--- src/rtl/serial_add_seq.sv ---
// Bit-serial add sequencer: streams two operands LSB-first through an
// external full_adder cell and collects the WIDTH-bit sum plus carry-out.
module serial_add_seq #(
    parameter int WIDTH = 4
) (
    input  logic             CLK,
    input  logic             RST_N,
    input  logic             START,
    input  logic [WIDTH-1:0] A,
    input  logic [WIDTH-1:0] B,
    input  logic             CIN,
    output logic             X,
    output logic             Y,
    output logic             Cprev,
    input  logic             RES,
    input  logic             Cnext,
    output logic [WIDTH-1:0] SUM,
    output logic             COUT,
    output logic             BUSY,
    output logic             DONE
);

    // cnt must reach WIDTH-1 without wrapping, also for WIDTH=1
    localparam int CW = $clog2(WIDTH) + 1;
    localparam logic [CW-1:0] LAST = CW'(WIDTH - 1);

    typedef enum logic [1:0] {
        IDLE,
        SHIFT,
        FIN
    } state_t;

    state_t           state;
    logic [WIDTH-1:0] a_sh;
    logic [WIDTH-1:0] b_sh;
    logic [WIDTH-1:0] s_sh;
    logic [WIDTH-1:0] s_nxt;
    logic [WIDTH-1:0] sum_r;
    logic             carry;
    logic             cout_r;
    logic [CW-1:0]    cnt;
    logic             unused_lsb;

    // Sum bits enter at the top; after WIDTH shifts bit 0 holds the LSB
    generate
        if (WIDTH == 1) begin : g_w1
            assign s_nxt = RES;
        end else begin : g_wn
            assign s_nxt = {RES, s_sh[WIDTH-1:1]};
        end
    endgenerate

    // The oldest sum bit is shifted out and never needed
    assign unused_lsb = s_sh[0];

    // Drive the adder cell and status straight from registers
    assign X     = a_sh[0];
    assign Y     = b_sh[0];
    assign Cprev = carry;
    assign SUM   = sum_r;
    assign COUT  = cout_r;
    assign BUSY  = (state == SHIFT);
    assign DONE  = (state == FIN);

    // Sequencer: load, shift one bit per cycle, publish, pulse DONE
    always_ff @(posedge CLK or negedge RST_N) begin
        if (!RST_N) begin
            state  <= IDLE;
            a_sh   <= '0;
            b_sh   <= '0;
            s_sh   <= '0;
            carry  <= 1'b0;
            cnt    <= '0;
            sum_r  <= '0;
            cout_r <= 1'b0;
        end else begin
            unique case (state)
                IDLE: begin
                    if (START) begin
                        a_sh  <= A;
                        b_sh  <= B;
                        carry <= CIN;
                        cnt   <= '0;
                        state <= SHIFT;
                    end
                end
                SHIFT: begin
                    s_sh  <= s_nxt;
                    a_sh  <= a_sh >> 1;
                    b_sh  <= b_sh >> 1;
                    carry <= Cnext;
                    cnt   <= cnt + 1'b1;
                    if (cnt == LAST) begin
                        sum_r  <= s_nxt;
                        cout_r <= Cnext;
                        state  <= FIN;
                    end
                end
                FIN: begin
                    state <= IDLE;
                end
                default: begin
                    state <= IDLE;
                end
            endcase
        end
    end

endmodule

--- config.mk ---
export PLATFORM = ihp-sg13g2
export DESIGN_NAME = serial_add_seq
export DESIGN_NICKNAME = d
export VERILOG_FILES = /design/src/rtl/serial_add_seq.sv
export SDC_FILE = /design/constraint.sdc
export NUM_CORES = 1
export LEC_CHECK = 0
export BUFFER_PORTS_ARGS = -buffer_cell sg13g2_buf_4
export CAP_MARGIN = 20
export CORE_AREA = 25 25 88 91
export CTS_CLUSTER_SIZE = 8
export DETAILED_ROUTE_END_ITERATION = 10
export DIE_AREA = 0 0 113 116
export PLACE_DENSITY = 0.76
export SLEW_MARGIN = 15
export SYNTH_ARGS = -nofsm -noshare
export SYNTH_HDL_FRONTEND = slang
export SYNTH_SLANG_ARGS = --single-unit
--- constraint.sdc ---
create_clock -name CLK -period 1.2 [get_ports CLK]
set_clock_uncertainty 0.1 [all_clocks]
set_input_delay 0.12 -clock CLK [delete_from_list [all_inputs] [get_ports CLK]]
set_output_delay 0.12 -clock CLK [all_outputs]
set_load 0.02 [all_outputs]
# Word level (Yosys, flattened, before mapping)
# Cells that the tools add are included.
# classes
eq_ne,5
n_addsub,1
mux,11
n_reduce_logical,5
# op_table
cell,n
4-bit one-hot mux with 2 select lines,2
4-bit two-way mux,2
3-bit one-hot mux with 2 select lines,1
2-bit AND reduction,3
2-bit two-way mux,2
2-bit one-hot mux with 2 select lines,1
3-bit by 1-bit adder with 3-bit output (second input constant),1
3-bit by 2-bit equality test with 1-bit output (second input constant),1
3-bit two-way mux,1
2-bit by 1-bit equality test with 1-bit output (second input constant),1
2-bit equality test (second input constant),1
2-bit zero test,1
2-bit by 1-bit != test with 1-bit output (second input constant),1
2-bit != test (second input constant),1
1-bit one-hot mux with 2 select lines,1
2-bit nonzero test,1
1-bit two-way mux,1
# totals
output_inout_bits,10
ff_bits,23
wordCells,30

# Longest topological paths before layout
# Gate-level depths: netlist (run 1).
# depth
depth_word,3
ltp_mapped,4

# Worst setup path after synthesis (run 1)
# No wires, ideal clock.
# synth_path
path_kind,reg-to-reg
from,register state[1]
to,"register cout_r, in the netlist COUT"
stages_incl_launch_ff,4
t_arrival_ps,739
setup_slack_ps,239
cell_sequence,dfrbpq_1 nand2b_2 nor3_2 mux2_1
# synth_via
elab_chain_len,2
# synth_rtl
element,line_no,rtl
from (decl),33,state_t state;
from (signal assigned),68,state <= IDLE;
from (signal assigned),84,state <= SHIFT;
from (signal assigned),96,state <= FIN;
2-bit by 1-bit equality test with 1-bit output,77,unique case (state)
2-bit AND reduction (no source line),n/a,
to (signal assigned),95,cout_r <= Cnext;
to (decl),40,logic cout_r;
# No other way between the ends.
# A chain may end at the register's enable or synchronous reset.

# Worst setup path in the final report (run 1)
# layout_path
from,register state[1]
to,output DONE
# layout_via
elab_chain_len,1
# layout_rtl
element,line_no,rtl
2-bit equality test,63,assign DONE = (state == FIN);
to (decl),20,output logic DONE
# No other way between the ends.

==> results of run 1 <==
[logic make-up (layout without fill, tap and decap cells)]
logic type | count (synthesis) | after routing | share of synthesized area (%)
buf+inv | 9 | 46 | 3.51
flops | 22 | 22 | 59.6
mux | 10 | 10 | 10.0
compound gates | 30 | 30 | 15.9
simple gates | 21 | 21 | 10.8
[layer usage]
metal	GRT usage (%)	part of all wire (%)	vias to the layer above
Metal2	8.76	51	340
Metal3	6.33	47	17
Metal5	0	0	-
Metal4	0	1.7	0
Metal1	-	-	413
[area by class of cell]
type,instances,area [µm²],share of cell area (%)
inverter,4,21.8,0.965
timing repair buffer,35,434,19.2
sequential,22,1080,47.8
clock inverter,2,10.9,0.483
multi-input combinational,61,666,29.5
clock buffer,5,45.4,2.01
[what timing repair did]
item                                    CTS  global route
resized for setup                         0             2
hold buffers                              0             1
endpoints found under the setup margin    0             1
endpoints found under the hold margin     0             1
[registers in the layout, indices dropped and copies added, names as in the netlist]
| register | flops |
|---|---|
| SUM | 4 |
| a_sh | 4 |
| b_sh | 4 |
| cnt | 3 |
| s_sh | 3 |
| state | 2 |
| COUT | 1 |
| Cprev | 1 |
[placed cells by master, fill, tap and decap left out, types with 3 or more instances in the layout]
cell type,n
a22oi_1,9
inv_1,6
buf_1,9
nand2_1,3
nor2b_1,10
mux2_1,10
o21ai_1,20
buf_4,23
buf_2,7
dfrbpq_1,22
[worst max-delay path by stage]
stage	end	slack, ps	cells after the start	startpoint
after CTS	DONE	20	4	state[1]$_DFFE_PN0P_
after detailed placement	b_sh[3]$_DFFE_PN0P_	130	6	state[1]$_DFFE_PN0P_
after global routing	DONE	50	4	state[1]$_DFFE_PN0P_
final	DONE	120	4	state[1]$_DFFE_PN0P_
after global placement	b_sh[3]$_DFFE_PN0P_	190	6	state[1]$_DFFE_PN0P_
after floorplan	COUT$_DFFE_PN0P_	240	3	state[1]$_DFFE_PN0P_
[cell usage after synthesis]
master	instances
a21oi_1	1
a22oi_1	9
buf_1	2
buf_2	3
dfrbpq_1	22
inv_1	4
mux2_1	10
nand2_1	3
nand2b_2	1
nor2_1	2
nor2_2	1
nor2b_1	10
nor3_1	1
nor3_2	1
o21ai_1	20
or2_1	2
[power breakdown]
group | switching [mW] | internal (mW) | total (mW)
Sequential | 0.127 | 1.41 | 1.54
Clock | 0.148 | 0.0882 | 0.236
Combinational | 0.379 | 0.432 | 0.811
==> impl_metrics.toml, run 1 <==
[outcome]
status = "complete, no violations"

[floorplanning]
nWellTaps = 0
die_y_um = 116
die_w_um = 113
die_area_mm2 = 0.0131
coreArea_mm2 = 0.00401
initial_utilization_pct = 45.1
fp-row-count = 17
ios = 24

[placement]
placed_area_mm2 = 0.00218
dp.cells = 121
detailed_place_hpwl_um = 2650
routabilityCongestion = 0.509
dp_worst_setup_slack_ps = 129
io_buffers = 23

[timing]
fin_tns_setup_ps = 0
slew_headroom_pct = 89.3
hold_violations = 0
max_freq_mhz = 928
drv_fanout = 0
setup_ws_ps = 123
slew_viol_final = 0
tightest_slew_ps = 268
rsz0062_at_grt = "false"
setup_violations = 0
period_share_pct = 89.8
fin_crit_ps = 1080
fin_worst_hold_slack_ps = 24.1

[grt]
grt_util_all_layers_pct = 3.72
grt_pass1_wl_um = 5300
grt_pass1_vias = 807
overflow = 0
grt_max_degree = 9
antenna_found_initial = 0

[cts]
clkSinkCount = 22
numCtsBuffers = 5
ctsLongestPathBuffers = 2
postCtsSetupBuffers = 0
h-tree-depth = 2
clk_latency_ps = 190
cts_tree = "done"
clk_pin_slew_ps = 70
cts-root-buf = "buf_2"

[routing]
wl_metal2_um = 1660
ant_nets = 0
routed-wl-metal4_um = 55
drcViolationCount = 0
firstDrtPassIters = 4
vias_per_cell = 5.97
vias = 770
drt_iter0_markers = 67
wirelength_um = 3220
routed_wire_length_per_instance_um = 25.0
metal3_length_um = 1510

[synthesis]
synth-seq-area-share_pct = 59.6
synth_fp_nets = 106
synth_cell_type_count = 16
synth_top_cell_area_share_pct = 59.6
ys_ff_latch = 22
yosys-top-cells-area = "dfrbpq_1, mux2_1, o21ai_1"
syn_area_per_cell_um2 = 19.6
yosys.area.top_type = "dfrbpq_1"
synthCells = 92
mappedNetlistArea_mm2 = 0.00181
synth_warnings = 1

[setup_path]
reg2reg_slack_ps = 160
rr_startpoint = "state[1]$_DFFE_PN0P_"
crit_family = "buffers and inverters"
cp_slowest_stage_delay_ps = 200
worstReg2RegEnd = "SUM[0]$_DFFE_PN0P_"
critPathRequiredTime_ps = 980
end_kind = "output port"
worstSetupPathType = "flip-flop to output port"
critPathSlowestCell = "dfrbpq_1"
path_max_fanout = 7
cp-start-kind = "flip-flop"
critPathBufInv = 3
cp_common_cell = "buf_2"
path_cells = "buf_2, buf_2, nor2b_1, buf_4"
crit_arrival_ps = 860
r2r_cells = 3

[power_and_ir_drop]
fin_total_pwr_mw = 2.58
power_density_mw_per_mm2 = 1150
leakage_nw = 125
peakVddDrop_uv = 5960

[hold_path]
worstHoldStart = "RES"
hold_depth = 2
min_path_type = "input pin to flip-flop"
hold_end = "SUM[3]$_DFFE_PN0P_"

[layout]
fin_nets = 143
fill_cells = 212
area_growth_pct = 24.8
antenna_cells = 0
final_cells = 129
drive_above_1_share_pct = 25.6
fin_area_mm2 = 0.00226
final_util_pct = 56.2

[flow_run]
maxCapViolCount = 0
Power figures use the tool's default switching activity.
==> inputs of run 2 (changes only) <==
Settings changed: PLACE_DENSITY 0.76 to 0.79.
Clock period 1.2 ns to 0.9 ns, I/O delays scaled along.
==> run 2 against run 1 <==
Effect of this change:
- the run now ends with negative setup slack unresolved
- power grew 50%
- core utilization grew 8.9 points
- worst hold slack lost 13 ps
- sequential power grew 33%
- wire length grew 10%
- register-to-register slack lost 200 ps
- first-iteration DRC count shrank 39%
- count of clock-buffer cells in the layout grew 1
- design area grew 16%
- via count grew 9.0%
==> impl_metrics.toml, run 2 (synthesis results as in run 1) <==
[outcome]
status = "finished with violations"
violations = "negative setup slack"

[layout]
final_util_pct = 65.1
fin_nets = 167
antenna_cells = 0
fill_cells = 193
final_cell_mix = "buf_1, buf_4, dfrbpq_1, o21ai_1, buf_2"
drive_above_1_share_pct = 31.2
area_growth_pct = 44.5

[setup_path]
path_max_fanout = 4
worstSetupPathType = "flip-flop to flip-flop"
critPathRequiredTime_ps = 880
end_kind = "flip-flop"
crit_start = "state[1]$_DFFE_PN0P_"
crit_arrival_ps = 920
rr_startpoint = "state[1]$_DFFE_PN0P_"
cp-start-kind = "flip-flop"

[timing]
slew_viol_final = 0
max_freq_mhz = 1070
fin_tns_setup_ps = -146
drv_fanout = 0
period_share_pct = 104
hold_violations = 0
rsz0062_at_grt = "true"
setup_ws_ps = -36.4
setup_violations = 7
fin_crit_ps = 936
slew_headroom_pct = 92.2
tightest_slew_ps = 195

[grt]
grt_pass1_wl_um = 5670
grt_max_degree = 9
grt_util_all_layers_pct = 4.04
overflow = 0
grt_pass1_vias = 876
antenna_found_initial = 0

[cts]
cts-root-buf = "buf_2"
numCtsBuffers = 5
clk_pin_slew_ps = 70
clk_latency_ps = 200
ctsLongestPathBuffers = 2
h-tree-depth = 2
cts_tree = "done"
clkSinkCount = 22

[power_and_ir_drop]
power_density_mw_per_mm2 = 1490
leakage_nw = 109
peakVddDrop_uv = 15900

[hold_path]
worstHoldStart = "A[3]"
min_path_type = "input pin to flip-flop"

[routing]
drcViolationCount = 0
firstDrtPassIters = 4
vias = 839
routed_wire_length_per_instance_um = 23.1
vias_per_cell = 5.45
ant_nets = 0
drt_iter0_markers = 41
wirelength_um = 3560

[floorplanning]
ios = 24
die_w_um = 113
initial_utilization_pct = 45.1
fp-row-count = 17
die_area_mm2 = 0.0131
coreArea_mm2 = 0.00401
die_y_um = 116
nWellTaps = 0

[placement]
routabilityCongestion = 0.510
dp_worst_setup_slack_ps = -11.6
io_buffers = 23
detailed_place_hpwl_um = 2630

[flow_run]
maxCapViolCount = 0
## run 2: changes by cell type in the layout (fill, tap and decap cells not counted), sizes merged
cell         before  now
buf              39   60
dlygate4sd3       1    5
## run 2: metrics by stage
stage          instances  instance area, µm²  hold WS, ps  power, mW
3_5_place_dp         132                2280          187       3.27
4_1_cts              147                2520        0.941       3.81
6_report             154                2610         11.3       3.88
3_3_place_gp         132                2280          183       3.23
5_1_grt              154                2610         11.1       4.11
2_1_floorplan         92                1810         87.0       2.72
## run 2: worst max-delay path, stage by stage, from the launching register on
cell      delay, ps
dfrbpq_2        220
nand2b_2        130
nor3_2          100
buf_2           120
mux2_1          160
## run 2: repair_timing
| action | in CTS | in global routing |
|---|---|---|
| resized for setup | 16 | 4 |
| endpoints found under the hold margin | 6 | 1 |
| setup endpoints to repair | 6 | 16 |
| setup buffers | 3 | 6 |
| hold buffers | 4 | 1 |
| pin swaps | 0 | 1 |
## run 2: per-layer routing
| metal | vias to the layer above | wire length (µm) | track usage [%] |
|---|---|---|---|
| Metal1 | 465 | - | - |
| Metal2 | 366 | 1980 | 10.2 |
| Metal3 | 8 | 1550 | 6.35 |
| Metal4 | 0 | 27 | 0 |
| Metal5 | - | 0 | 0 |
## run 2: final cells by class
cell class,count,area (µm²),area share (%)
multi-input cells,61,680,26.1
repair buffers,59,758,29.0
clock buffers,6,52.6,2.02
clock inverters,2,10.9,0.417
flip-flops and latches,22,1080,41.4
inverters,4,27.2,1.04
## run 2: where the power goes
part | internal, mW | total, mW | switching (mW)
Clock | 0.130 | 0.334 | 0.204
Combinational | 0.874 | 1.49 | 0.616
Sequential | 1.88 | 2.05 | 0.170
Total | 2.89 | 3.88 | 0.989
## run 2: worst paths after layout
| check | cells after the start | slack [ps] | end |
|---|---|---|---|
| max | 4 | -40 | SUM[1]$_DFFE_PN0P_ |
| min | 3 | 10 | a_sh[3]$_DFFE_PN0P_ |
| max reg2reg | 4 | -40 | SUM[1]$_DFFE_PN0P_ |
| min reg2reg | 2 | 200 | Cprev$_DFFE_PN0P_ |
| max in group asynchronous | 3 | 90 | s_sh[1]$_DFFE_PN0P_ |
| min in group asynchronous | 2 | 350 | state[0]$_DFFE_PN0P_ |
==> inputs of run 3 (changes only) <==
Settings changed: ABC_AREA set to 1, CORE_AREA 25 25 88 91 to 25 25 90 93, DIE_AREA 0 0 113 116 to 0 0 115 118, HOLD_SLACK_MARGIN set to 0.08.
==> run 3 against run 2 <==
Effect of this change:
- the run still ends with negative setup slack unresolved
- wire length is 4.9% higher
- sequential power up 2%
- highest routed layer unchanged
- maximum frequency grew 0.32%
- largest cell class unchanged
- core utilization is 1.7 points lower
- critical endpoint is now SUM[2]$_DFFE_PN0P_
- critical path depth rose by 2
- largest power group unchanged
- clock power decreased by 4%
- die area grew 3.5%
- register-to-register slack is essentially flat
- sequential share of layout area down 0.14 points
- power grew 0.29%
==> impl_metrics.toml, run 3 <==
[outcome]
status = "finished with violations"
violations = "negative setup slack"

[floorplanning]
initial_utilization_pct = 47.0
die_w_um = 115
die_y_um = 118
die_area_mm2 = 0.0136
ios = 24
coreArea_mm2 = 0.00413
fp-row-count = 17
nWellTaps = 0

[layout]
area_growth_pct = 35.0
final_cell_mix = "nand2_1, buf_4, dfrbpq_1"
layout_commonest_cell = "nand2_1"
fin_nets = 194
final_util_pct = 63.4
drive_above_1_share_pct = 25.6
antenna_cells = 0
fin_area_mm2 = 0.00262

[cts]
hold_buffers = 12
clk_latency_ps = 200
cts_tree = "done"
numCtsBuffers = 5
ctsLongestPathBuffers = 2
clkSinkCount = 22
cts-root-buf = "buf_2"
clk_pin_slew_ps = 70
h-tree-depth = 2

[setup_path]
critPathRequiredTime_ps = 880
path_max_fanout = 4
cp-start-kind = "flip-flop"
end_kind = "flip-flop"
crit_arrival_ps = 910
worstSetupPathType = "flip-flop to flip-flop"
reg2reg_slack_ps = -30

[routing]
metal3_length_um = 1550
wirelength_um = 3730
drcViolationCount = 0
vias = 934
wl_metal2_um = 2110
routed-wl-metal4_um = 71
ant_nets = 0
firstDrtPassIters = 4
vias_per_cell = 5.19
topRoutingLayerUsed = "Metal4"
drt_iter0_markers = 66
routed_wire_length_per_instance_um = 20.7

[grt]
grt_pass1_vias = 959
grt_pass1_wl_um = 5980
antenna_found_initial = 0
overflow = 0
grt_max_degree = 9
grt_util_all_layers_pct = 4.09

[synthesis]
synth_warnings = 1
syn_area_per_cell_um2 = 15.9
synth_top_cell_area_share_pct = 55.5
ys_ff_latch = 22
synth-seq-area-share_pct = 55.5
synthCells = 122
synth.most_common_cell = "nand2_1"
yosys-top-cells-area = "dfrbpq_1, nand2_1, nand3_1"
synth_fp_nets = 136
synthFlopType = "dfrbpq_1"
mappedNetlistArea_mm2 = 0.00194
yosys.area.top_type = "dfrbpq_1"
synth_top_cells_by_count = "nand2_1, dfrbpq_1, nand3_1, inv_1, o21ai_1"
synth_cell_type_count = 17

[timing]
setup_ws_ps = -33.4
hold_violations = 0
slew_viol_final = 0
setup_violations = 4
tightest_slew_ps = 129
rsz0062_at_grt = "true"
fin_crit_ps = 933
period_share_pct = 104
drv_fanout = 0
fin_worst_hold_slack_ps = 81.9
max_freq_mhz = 1070
slew_headroom_pct = 94.9

[placement]
placed_area_mm2 = 0.00227
detailed_place_hpwl_um = 2700
dp_worst_setup_slack_ps = 9.16
io_buffers = 23
routabilityCongestion = 0.468

[power_and_ir_drop]
power_density_mw_per_mm2 = 1480
fin_total_pwr_mw = 3.89
leakage_nw = 115
peakVddDrop_uv = 17200

[hold_path]
min_path_type = "input pin to flip-flop"

[flow_run]
maxCapViolCount = 0
## run 3: changes by cell type in the layout (fill, tap and decap cells not counted), sizes merged, moves of 9 or more
cell   change
a22oi      -9
nand2     +56
mux2       -9
nor2b     -10
o21ai     -15
buf       -12
nand3     +14
## run 3: repair_timing
item / 4_1_cts / 5_1_grt
pin swaps: 1 / 4
endpoints found under the hold margin: 17 / 3
setup buffers: 3 / 5
gates resized for setup: 7 / 2
endpoints found under the setup margin: 5 / 17
## run 3: kinds of logic after synthesis
| logic type | after synthesis | synth area share, % |
|---|---|---|
| multiplexers | 1 | 0.935 |
| AND/OR/NAND/NOR | 79 | 31.9 |
| flip-flops | 22 | 55.5 |
| AO/OA/AOI/OAI | 7 | 3.46 |
| buffers and inverters | 13 | 8.22 |
## run 3: stage by stage
stage	instances	TNS [ps]
floorplan	122	0
global placement	153	0
detailed placement	153	0
CTS	175	-23.4
global route	180	-655
finish	180	-59.4
## run 3: worst paths after layout
kind	start	to	cells after the start
max in group asynchronous	RST_N	a_sh[0]$_DFFE_PN0P_	3
max	state[0]$_DFFE_PN0P_	SUM[2]$_DFFE_PN0P_	6
min reg2reg	SUM[0]$_DFFE_PN0P_	SUM[0]$_DFFE_PN0P_	2
min	START	state[0]$_DFFE_PN0P_	4
max reg2reg	state[0]$_DFFE_PN0P_	SUM[2]$_DFFE_PN0P_	6
min in group asynchronous	RST_N	cnt[2]$_DFFE_PN0P_	2
## run 3: critical path: stages, from the launching register on
cell	delay, ps
dfrbpq_2	230
inv_4	30
nor2_2	80
buf_2	110
buf_1	110
nand3_1	110
nand2_1	50
## run 3: report_power, final
part / switching, mW / total [mW] / internal, mW
Clock: 0.202 / 0.320 / 0.118
Sequential: 0.170 / 2.09 / 1.92
Combinational: 0.784 / 1.48 / 0.693
Total: 1.16 / 3.89 / 2.73
## run 3: routing by layer
layer,global-route usage (%),up-vias
Metal4,0,0
Metal1,-,514
Metal2,10.2,401
Metal3,6.46,19
Metal5,0,-
## run 3: area by class of cell
cell class              instances  area [µm²]
inverters                       9        61.7
flip-flops and latches         22        1080
fillers                       207        1510
clock inverters                 2        10.9
clock buffers                   5        45.4
multi-input cells              87         708
repair buffers                 55         713
